File: src/rtl/game_glyph_rom.sv
// game_glyph_rom: registered 8x8 glyph ROM serving digit and GAME OVER letter bitmaps
module game_glyph_rom #(
  parameter logic [3:0] SPACE_CODE = 4'hF
) (
  input  logic        clk,
  input  logic        rst_n,
  input  logic [3:0]  digit,
  output logic [63:0] digit_bmp,
  input  logic [3:0]  letter,
  output logic [63:0] letter_bmp
);
  logic [63:0] digit_rom;
  logic [63:0] letter_rom;
  // Row 0 sits in the low byte, so each constant reads bottom row first.
  always_comb begin
    digit_rom = '0;
    case (digit)
      4'd0: digit_rom = 64'h003C6666766E663C;
      4'd1: digit_rom = 64'h007E181818183818;
      4'd2: digit_rom = 64'h007E60300C06663C;
      4'd3: digit_rom = 64'h003C66061C06663C;
      4'd4: digit_rom = 64'h000C0C7E6C3C1C0C;
      4'd5: digit_rom = 64'h003C6606067C607E;
      4'd6: digit_rom = 64'h003C6666667C603C;
      4'd7: digit_rom = 64'h00303030180C067E;
      4'd8: digit_rom = 64'h003C66663C66663C;
      4'd9: digit_rom = 64'h00380C063E66663C;
      default: digit_rom = '0;
    endcase
  end
  always_comb begin
    letter_rom = '0;
    case (letter)
      4'd0: letter_rom = 64'h003C66666E60663C;
      4'd1: letter_rom = 64'h0066667E66663C18;
      4'd2: letter_rom = 64'h006363636B7F7763;
      4'd3: letter_rom = 64'h007E60607C60607E;
      4'd4: letter_rom = 64'h003C66666666663C;
      4'd5: letter_rom = 64'h00183C6666666666;
      4'd6: letter_rom = 64'h00666C787C66667C;
      default: letter_rom = '0;
    endcase
  end
  always_ff @(posedge clk) begin
    if (!rst_n) begin
      digit_bmp  <= '0;
      letter_bmp <= '0;
    end else begin
      digit_bmp  <= digit_rom;
      letter_bmp <= (letter == SPACE_CODE) ? '0 : letter_rom;
    end
  end
endmodule

File: config.mk
export PLATFORM = asap7
export DESIGN_NAME = game_glyph_rom
export DESIGN_NICKNAME = d
export VERILOG_FILES = /design/src/rtl/game_glyph_rom.sv
export SDC_FILE = /design/constraint.sdc
export NUM_CORES = 1
export LEC_CHECK = 0
export BUFFER_PORTS_ARGS = -buffer_cell BUFx4_ASAP7_75t_R
export CELL_PAD_IN_SITES_DETAIL_PLACEMENT = 0
export CELL_PAD_IN_SITES_GLOBAL_PLACEMENT = 2
export CORE_UTILIZATION = 30
export CORNER = TC
export DETAILED_ROUTE_END_ITERATION = 8
export PLACE_DENSITY_LB_ADDON = 0.1
export SLEW_MARGIN = 25
export SYNTH_ARGS = -nofsm -noshare
export SYNTH_HDL_FRONTEND = slang
export SYNTH_SLANG_ARGS = --single-unit
export TNS_END_PERCENT = 50
File: constraint.sdc
# times in ps, capacitances in fF
create_clock -name clk -period 290 [get_ports clk]
set_input_delay 14.5 -clock clk [delete_from_list [all_inputs] [get_ports clk]]
set_output_delay 14.5 -clock clk [all_outputs]
set_load 2 [all_outputs]
==> key figures, run 1 <==
Outcome
  – Outcome: completed

Layout
  – Final core occ: 0.397
  – Diodes inserted: 0
  – Fraction of layout cells with a size suffix above 1: 0.456
  – Commonest non-fill, non-tap cell in the layout: BUFx4
  – # nets final: 411
  – # fillers: ~640
  – Most frequent cells in the layout: 109 x BUFx4, 66 x INVx1, 58 x DFFHQNx1
  – Synthesis-to-finish area growth: 29.7%

Yosys
  – Yosys top cell area share: 0.445
  – Synth area leaders: DFFHQNx1 44%, BUFx2 16%, INVx1 7.6%, OA21x2 6.7%, AND2x2 4.1%
  – Synth Register Bits: 58
  – Yosys Warn Count: 8
  – Count of different cell masters after synthesis: 24
  – Synth area leader: DFFHQNx1
  – Mapped cell area: 38.0 um^2
  – Syn_area_per_cell: roughly 0.12 um^2
  – Mapped Cells: around 330
  – Sequential element share of the synthesized area: 0.445

Pwr
  – Comb pwr share: 0.175
  – Power Density: approximately 13000 nW/um^2
  – Sw Share: 0.236
  – Leak: around 47 nW
  – NetSw: between 0.0001 and 0.00015 W
  – Total power: around 0.00063 W
  – Seq pwr share: 0.402
  – Clock share of power: 0.424
  – Peak supply drop: ~4.9 mV
  – Internal Power: between 0.0004 and 0.0005 W

Routing
  – Routed wire length per instance: around 1.6 um
  – Highest metal layer with signal wires: M5
  – Vias: between 2000 and 2500
  – DR pass1 iterations: 3
  – Starting DRT DRC Count: 57
  – Vias/cell: a little over 5
  – Wl on M2: roughly 300 um
  – DR WL M3: roughly 360 um
  – M4 wire length: 58 um
  – Post-route DRC: 0
  – Routed WL: about 800 um
  – Antenna Nets Post-Route: 0

Timing
  – Slew Limit Headroom: 0.749
  – Slew @ Worst Pin: roughly 80 ps
  – Final period util: 0.665
  – RSZ-0062 raised after global routing: no
  – Min cycle time layout: 193 ps
  – Final Max Slew Viols: 0
  – Fmax: about 5200 MHz
  – # setup viols final: 0
  – Total negative slack: 0 ps
  – Final hold violation count: 0

Place
  – Hpwl dp: 590 um
  – Port-buffer cells: 100
  – RD Place Congestion: 0.491

Clock network
  – Num CTS Buffers: 9
  – CTS tree: built
  – CTS sink count: 58
  – Clk slew on worst S/H paths: around 20 ps
  – Clock Tree Buf Depth: 2
  – H-tree levels: 3
  – Post-CTS Repair Setup Buffers: 0
  – Root buffer cell: BUFx4
  – CTS resizes: 0

Die
  – Initial core utilization: 0.306
  – Die width: between 10 and 15 um
  – Num ports: between 100 and 150
  – Die area: ~180 um^2
  – Die Y: ~13 um
  – Core footprint: ~120 um^2
  – Row count: 41

Global route
  – GRT Total Usage: 0.0542
  – Vias in the first global route: 2392
  – First-pass GRT wire length: 1200 um
  – Largest net degree at the start of global routing: 23
  – Total global routing overflow: 0

Worst hold path
  – Hold Path Depth: 3
  – Worst Hold Path EP: digit_bmp[20]
  – Hold Path Class: in2reg
  – Critical hold path startpoint: digit[3]

Setup path
  – Crit Path Max Fanout: 9
  – Buf/Inv on CP: 2
  – Critical path's largest stage delay: 50 ps
  – Delay-heaviest family, CP: buffers and inverters
  – Arr. time, crit path: around 180 ps
  – Critical Path RT: 276 ps
  – Cell Chain, Critical Path: INVx1 -> BUFx4
  – Startpoint types: flop
  – Setup CP Type: reg2out
  – Slowest CP cell: DFFHQNx1
  – Crit. End Element: output pin

Run
  – Max cap viols: 0
==> cells by family (layout without fill, tap and decap cells) <==
group / Yosys count / after routing / synth area share
xor gates and xnor gates: 7 / 7 / 0.0295
AOI/OAI and AO/OA: 48 / 48 / 0.133
DFF: 58 / 58 / 0.445
adders and majority gates: 1 / 1 / 0.00345
and+or+nand+nor: 62 / 62 / 0.147
other: 1 / 37 / 0.00115
buffers and inverters: 151 / 193 / 0.240
==> worst min-delay path, delay by kind of cell <==
kind / cells / cell delay (ps)
buffers and inverters: 2 / 45
AND/OR/NAND/NOR: 1 / 15
==> per-layer routing <==
layer,GRT usage,up-vias
M3,0.105,173
M2,0.111,1206
M5,0.0294,0
M1,-,1028
M7,0,-
M4,0.0216,88
M6,0,0
==> registers in the layout, summed over array words and instances, names as in the netlist <==
register    flops
letter_bmp     25
digit_bmp      33
==> area by class of cell <==
class / count / area [um^2] / area share
sequential: 58 / 16.9 / 0.343
multi-input combinational: 118 / 11.9 / 0.242
timing repair buffer: 110 / 10.9 / 0.222
inverter: 67 / 2.95 / 0.0597
clock buffer: 16 / 2.60 / 0.0526
tap: 82 / 2.39 / 0.0485
tie: 37 / 1.62 / 0.0328
==> what timing repair did <==
item,4_1_cts,5_1_grt
setup endpoints to repair,0,0
hold endpoints to repair,26,0
hold buffers,10,0
==> cell usage after synthesis <==
cell type,n
BUFx6f,1
OA31x2,1
MAJx2,1
OR3x1,5
INVx2,1
OA211x2,4
BUFx2,83
OAI21x1,1
OA222x2,1
INVx1,66
OA21x2,25
OR2x2,1
AOI21x1,5
AO21x1,11
NOR2x1,11
AND2x2,18
AND3x1,16
XNOR2x2,2
XOR2x2,5
NOR3x1,2
DFFHQNx1,58
NAND2x1,7
AND4x1,2
TIELOx1,1
==> metrics by stage <==
stage,hold WS [ps],setup slack [ps],instances,area [um^2]
final,2.68,97.3,488,49.3
after global routing,2.04,84.8,488,49.3
after CTS,1.32,94.1,488,49.3
after detailed placement,53.4,80.2,462,46.0
after global placement,54.9,84.2,462,46.0
after floorplan,21.5,123,364,39.6
==> power groups by stage <==
| stage | clock network [W] | registers (W) | logic (W) |
|---|---|---|---|
| 3_5_place_dp | 0 | 0.000262 | 0.000109 |
| 4_1_cts | 0.000271 | 0.000252 | 0.000111 |
| 3_3_place_gp | 0 | 0.000262 | 0.000109 |
| 6_report | 0.000266 | 0.000252 | 0.000110 |
| 5_1_grt | 0.000279 | 0.000253 | 0.000116 |
| 2_1_floorplan | 0 | 0.000261 | 0.0000838 |
==> worst max-delay path by stage <==
stage                        start             end  depth (start not counted)
floorplan                 digit[1]   digit_bmp[41]                          4
finish              letter_bmp[48]   letter_bmp[8]                          2
CTS                 letter_bmp[48]   letter_bmp[8]                          2
detailed placement           rst_n   digit_bmp[14]                          5
global route        letter_bmp[48]  letter_bmp[19]                          2
global placement             rst_n   digit_bmp[42]                          5
No activity file was read; power rests on OpenSTA's default activity.
==> inputs of run 2 (changes only) <==
--- a/config.mk
+++ b/config.mk
@@ -8,7 +8,7 @@
 export BUFFER_PORTS_ARGS = -buffer_cell BUFx4_ASAP7_75t_R
 export CELL_PAD_IN_SITES_DETAIL_PLACEMENT = 0
 export CELL_PAD_IN_SITES_GLOBAL_PLACEMENT = 2
-export CORE_UTILIZATION = 30
+export CORE_UTILIZATION = 28
 export CORNER = TC
 export DETAILED_ROUTE_END_ITERATION = 8
 export PLACE_DENSITY_LB_ADDON = 0.1
==> constraint.sdc (replaced) <==
# times in ps, capacitances in fF
create_clock -name clk -period 180 [get_ports clk]
set_input_delay 9 -clock clk [delete_from_list [all_inputs] [get_ports clk]]
set_output_delay 9 -clock clk [all_outputs]
set_load 2 [all_outputs]
==> key figures, run 2 (synthesis results as in run 1) <==
Pwr
  – NetSw: 0.000230 W (+55%)
  – Comb pwr share: 0.206 (+0.031)
  – Leak: 47.5 nW (+1.0%)
  – Total power: 0.000904 W (+44%)
  – Internal Power: 0.000674 W (+40%)
  – Peak supply drop: 3.91 mV (-20%)
  – Seq pwr share: 0.451 (+0.049)
  – Power Density: 18000 nW/um^2 (+41%)
  – Sw Share: 0.254 (+0.0183)
  – Clock share of power: 0.343 (-0.081)

Setup path
  – Critical Path RT: 171 ps (-105 ps)
  – Startpoint types: flop
  – Crit. End Element: output pin
  – Worst Setup SP: letter_bmp[48]
  – Setup CP Type: reg2out
  – Crit path to: letter_bmp[24]
  – Arr. time, crit path: 166 ps (-12 ps)
  – Crit Path Max Fanout: 9 (unchanged)

Layout
  – Max FFs per register: 33 (unchanged)
  – Fraction of layout cells with a size suffix above 1: 0.482 (+0.0266)
  – Diodes inserted: 0 (unchanged)
  – Largest registers: digit_bmp (33), letter_bmp (25)
  – Commonest non-fill, non-tap cell in the layout: BUFx4
  – Synthesis-to-finish area growth: 31.9%
  – # fillers: 725 (+13%)
  – # nets final: 428 (+4.1%)
  – Cell area after layout: 50.2 um^2 (+1.7%)
  – Most frequent cells in the layout: 109 x BUFx4, 64 x INVx1, 58 x DFFHQNx1
  – Most flops, register: digit_bmp
  – Final core occ: 0.381 (-0.0157)

Die
  – Die width: 13.7 um (+3.0%)
  – Num ports: 138 (unchanged)
  – Row count: 42 (+2.4%)
  – Die area: 186 um^2 (+6.0%)
  – Core footprint: 132 um^2 (+5.9%)
  – Initial core utilization: 0.289 (-0.0170)
  – Die Y: 13.7 um (+3.0%)

Clock network
  – Post-CTS Repair Setup Buffers: 0 (unchanged)
  – CTS sink count: 58 (unchanged)
  – Num CTS Buffers: 9 (unchanged)
  – H-tree levels: 3 (unchanged)
  – CTS tree: built
  – Clk slew on worst S/H paths: 20 ps (about the same)
  – Clock Tree Buf Depth: 2 (unchanged)
  – Root buffer cell: BUFx4

Timing
  – Min cycle time layout: 175 ps
  – RSZ-0062 raised after global routing: yes
  – Fmax: around 5700 MHz
  – Final hold violation count: 0 (unchanged)
  – Total negative slack: 0 ps (unchanged)
  – Worst hold slack: 4.29 ps (+1.61 ps)
  – Final Max Slew Viols: 0 (unchanged)
  – Slew Limit Headroom: 0.757 (+0.00724)
  – Final period util: 0.972
  – Slew @ Worst Pin: 77.9 ps (-2.32 ps)
  – # setup viols final: 0 (unchanged)

Routing
  – Wl on M2: 268 um (-12%)
  – DR WL M3: 374 um (+3.6%)
  – Highest metal layer with signal wires: M5
  – M4 wire length: 77 um (+33%)
  – Routed WL: 781 um (+0.51%)
  – Antenna Nets Post-Route: 0 (unchanged)
  – Routed wire length per instance: 1.54 um (-3.3%)
  – Starting DRT DRC Count: 81 (+42%)
  – DR pass1 iterations: 2 (-1)
  – Vias/cell: 4.92 (-3.7%)
  – Vias: 2496 (+0.040%)
  – Post-route DRC: 0 (unchanged)

Global route
  – First-pass GRT wire length: 1200 um (+0.42%)
  – GRT Total Usage: 0.0520 (-0.00224)
  – Total global routing overflow: 0 (unchanged)
  – Vias in the first global route: 2546 (+6.4%)
  – Largest net degree at the start of global routing: 17 (-26%)

Place
  – Dpl cell area: 47.4 um^2 (+3.1%)
  – Port-buffer cells: 100 (unchanged)
  – RD Place Congestion: 0.530 (+7.8%)
  – Hpwl dp: 633 um (+7.4%)

Run
  – Max cap viols: 0 (unchanged)

Outcome
  – Outcome: completed

Worst hold path
  – Hold Path Class: in2reg
-- run 2: cell types whose count changed in the layout (fill, tap and decap cells not counted), sizes merged --
cell / change
BUF: +17
-- run 2: area by class of cell --
cell class | instances | area, um^2 | area share
inverter | 67 | 2.97 | 0.0593
timing repair buffer | 127 | 12.5 | 0.248
multi-input combinational | 118 | 11.9 | 0.238
tap | 84 | 2.45 | 0.0488
tie | 37 | 1.62 | 0.0323
clock buffer | 16 | 1.82 | 0.0363
sequential | 58 | 16.9 | 0.337
-- run 2: timing repair --
| item | 4_1_cts | 5_1_grt |
|---|---|---|
| endpoints found under the setup margin | 17 | 17 |
| hold endpoints to repair | 24 | 1 |
| gates cloned | 0 | 0 |
| resized for setup | 2 | 0 |
| hold buffers | 11 | 1 |
-- run 2: worst min-delay path by stage --
stage | from | endpoint | slack, ps | depth (start not counted)
after floorplan | rst_n | letter_bmp[53] | 16 | 1
after global placement | letter[1] | letter_bmp[28] | 45 | 2
after detailed placement | letter[1] | letter_bmp[28] | 45 | 2
after CTS | letter[2] | letter_bmp[43] | 0.4 | 3
after global routing | letter[0] | letter_bmp[44] | 2 | 3
final | letter[0] | letter_bmp[44] | 4 | 3
-- run 2: power by group through the flow --
stage / logic (W) / clock network [W] / registers (W)
6_report: 0.000186 / 0.000310 / 0.000408
3_3_place_gp: 0.000184 / 0 / 0.000422
3_5_place_dp: 0.000184 / 0 / 0.000422
4_1_cts: 0.000188 / 0.000316 / 0.000408
5_1_grt: 0.000196 / 0.000331 / 0.000408
2_1_floorplan: 0.000135 / 0 / 0.000421
-- run 2: routing by layer --
layer  vias up  global-route usage
M2        1175              0.0953
M5           0              0.0288
M4          87              0.0289
M1        1062                   -
M3         172               0.103
M7           -                   0
M6           0                   0
-- run 2: critical path, stage by stage, from the launching register on --
cell	delay (ps)
DFFHQNx1	54
INVx2	21
BUFx4	31
-- run 2: stage by stage --
step	worst slack, ps	cells
2_1_floorplan	19.0	364
3_3_place_gp	8.35	479
3_5_place_dp	6.81	479
4_1_cts	2.49	506
5_1_grt	-3.80	507
6_report	5.08	507
==> inputs of run 3 (changes only) <==
--- a/config.mk
+++ b/config.mk
@@ -8,6 +8,7 @@
 export BUFFER_PORTS_ARGS = -buffer_cell BUFx4_ASAP7_75t_R
 export CELL_PAD_IN_SITES_DETAIL_PLACEMENT = 0
 export CELL_PAD_IN_SITES_GLOBAL_PLACEMENT = 2
+export CORE_ASPECT_RATIO = 1.75
 export CORE_UTILIZATION = 28
 export CORNER = TC
 export DETAILED_ROUTE_END_ITERATION = 8
==> key figures, run 3 (synthesis results as in run 1) <==
Place
  – RD Place Congestion: 0.527 (-0.62%)
  – Port-buffer cells: 100 (unchanged)
  – Placed cells: 510 (+6.5%)
  – Dpl cell area: 48.5 um^2 (+2.3%)
  – Hpwl dp: 719 um (+13%)

Routing
  – Antenna Nets Post-Route: 0 (unchanged)
  – Post-route DRC: 0 (unchanged)
  – Vias: 2537 (+1.6%)
  – Routed WL: 850 um (+8.8%)
  – DR pass1 iterations: 3 (+1)
  – Routed wire length per instance: 1.58 um (+2.6%)
  – Starting DRT DRC Count: 28 (-65%)
  – Vias/cell: 4.72 (-4.2%)

Global route
  – Vias in the first global route: 2601 (+2.2%)
  – Largest net degree at the start of global routing: 15 (-2)
  – Total global routing overflow: 0 (unchanged)
  – First-pass GRT wire length: 1290 um (+7.5%)
  – GRT Total Usage: 0.0571 (+0.00512)

Timing
  – Final hold violation count: 0 (unchanged)
  – Slew Limit Headroom: 0.733 (-0.0237)
  – Slew @ Worst Pin: 85.4 ps (+7.58 ps)
  – Total negative slack: 0 ps (unchanged)
  – Final period util: 0.972 (about the same)
  – Min cycle time layout: 175 ps (+0.0524 ps)
  – # setup viols final: 0 (unchanged)
  – RSZ-0062 raised after global routing: yes
  – Final Max Slew Viols: 0 (unchanged)
  – Fmax: 5720 MHz (about the same)

Layout
  – Max FFs per register: 33 (unchanged)
  – Diodes inserted: 0 (unchanged)
  – Cell area after layout: 51.5 um^2 (+2.6%)
  – Fraction of layout cells with a size suffix above 1: 0.486 (+0.00365)
  – Final core occ: 0.389 (+0.00816)
  – # nets final: 431 (+0.70%)
  – Commonest non-fill, non-tap cell in the layout: BUFx4
  – Most frequent cells in the layout: 109 x BUFx4, 64 x INVx1, 58 x DFFHQNx1
  – Largest registers: digit_bmp (33), letter_bmp (25)
  – Post-route non-filler standard cell count: 538 (+6.1%)
  – Multi-input gate area: 11.9 um^2 (unchanged)
  – Register area: 16.9 um^2 (unchanged)
  – # fillers: 704 (-2.9%)
  – Synthesis-to-finish area growth: 35.4%
  – Most flops, register: digit_bmp

Setup path
  – Setup CP Type: reg2out
  – Cell Chain, Critical Path: INVx2 -> BUFx4
  – Startpoint types: flop
  – Arr. time, crit path: 166 ps (about the same)
  – Crit Path Max Fanout: 9 (unchanged)
  – Slowest CP cell: DFFHQNx1
  – Critical Path RT: 171 ps (about the same)
  – Critical path's largest stage delay: 54 ps (about the same)
  – Crit. End Element: output pin

Clock network
  – Clock Tree Buf Depth: 2 (unchanged)
  – CTS sink count: 58 (unchanged)
  – CTS tree: built
  – Num CTS Buffers: 9 (unchanged)
  – Clk slew on worst S/H paths: 20 ps (about the same)
  – Root buffer cell: BUFx4
  – H-tree levels: 3 (unchanged)

Pwr
  – Power Density: 18300 nW/um^2 (+1.3%)
  – Clock share of power: 0.365 (+0.022)
  – Seq pwr share: 0.433 (-0.018)
  – Peak supply drop: 3.05 mV (-22%)
  – NetSw: 0.000239 W (+4.1%)
  – Sw Share: 0.255 (+0.000337)
  – Internal Power: 0.000700 W (+3.9%)
  – Total power: 0.000939 W (+3.9%)
  – Comb pwr share: 0.202 (-0.004)
  – Leak: 48.3 nW (+1.6%)

Die
  – Die width: 10.8 um (-21%)
  – Initial core utilization: 0.287 (-0.00134)
  – Row count: 56 (+33%)
  – Die area: 188 um^2 (+0.99%)
  – Num ports: 138 (unchanged)
  – Core footprint: 132 um^2 (+0.47%)
  – Die Y: 17.4 um (+28%)

Worst hold path
  – Critical hold path startpoint: rst_n
  – Worst Hold Path EP: digit_bmp[44]
  – Hold Path Depth: 3 (unchanged)
  – Hold Path Class: in2reg

Outcome
  – Outcome: completed

Run
  – Max cap viols: 0 (unchanged)
run 3: changes by cell type in the layout (fill, tap and decap cells not counted), sizes merged:
cell	change
BUF	+1
INV	+2
run 3: worst max-delay path: cells and delay by family, from the launching register on:
| kind | cells | cell delay, ps |
|---|---|---|
| buf+inv | 2 | 51 |
| flops | 1 | 54 |
run 3: metrics by stage:
stage	setup slack [ps]	hold slack, ps
5_1_grt	-4.36	0.609
6_report	5.02	3.18
4_1_cts	1.71	0.543
3_5_place_dp	13.4	45.1
3_3_place_gp	12.0	44.7
2_1_floorplan	19.0	16.0
run 3: power by group through the flow:
stage | Clock [W] | Combinational [W] | Sequential [W]
after floorplan | 0 | 0.000135 | 0.000421
after global placement | 0 | 0.000187 | 0.000422
after detailed placement | 0 | 0.000187 | 0.000422
after CTS | 0.000350 | 0.000191 | 0.000407
after global routing | 0.000364 | 0.000199 | 0.000407
final | 0.000343 | 0.000189 | 0.000407
run 3: what timing repair did:
action | CTS | global route
endpoints found under the hold margin | 22 | 0
pin swaps | 0 | 0
endpoints found under the setup margin | 17 | 17
resized for setup | 2 | 0
setup buffers | 0 | 0
hold buffers | 12 | 0
run 3: worst max path at each step:
stage | startpoint | end | slack (ps) | depth (start not counted)
2_1_floorplan | digit[1] | digit_bmp[41] | 19 | 4
3_3_place_gp | digit[2] | digit_bmp[29] | 12 | 5
3_5_place_dp | digit[2] | digit_bmp[29] | 13 | 5
4_1_cts | letter_bmp[48] | letter_bmp[40] | 2 | 2
5_1_grt | letter_bmp[48] | letter_bmp[16] | -4 | 2
6_report | letter_bmp[48] | letter_bmp[24] | 5 | 2
run 3: final cells by class:
| type | instances | share of cell area |
|---|---|---|
| timing repair buffer | 130 | 0.247 |
| tie | 37 | 0.0314 |
| clock buffer | 14 | 0.0371 |
| inverter | 67 | 0.0578 |
| multi-input combinational | 118 | 0.232 |
| clock inverter | 2 | 0.00283 |
| sequential | 58 | 0.329 |
| tap | 112 | 0.0635 |
run 3: per-layer routing:
layer  global-route usage  routed length, um  vias up
M7                      0                  0        -
M3                  0.134                475      170
M5                 0.0326                 73        0
M1                      -                  -     1068
M6                      0                  0        0
M4                 0.0277                 73       95
M2                 0.0813                228     1204
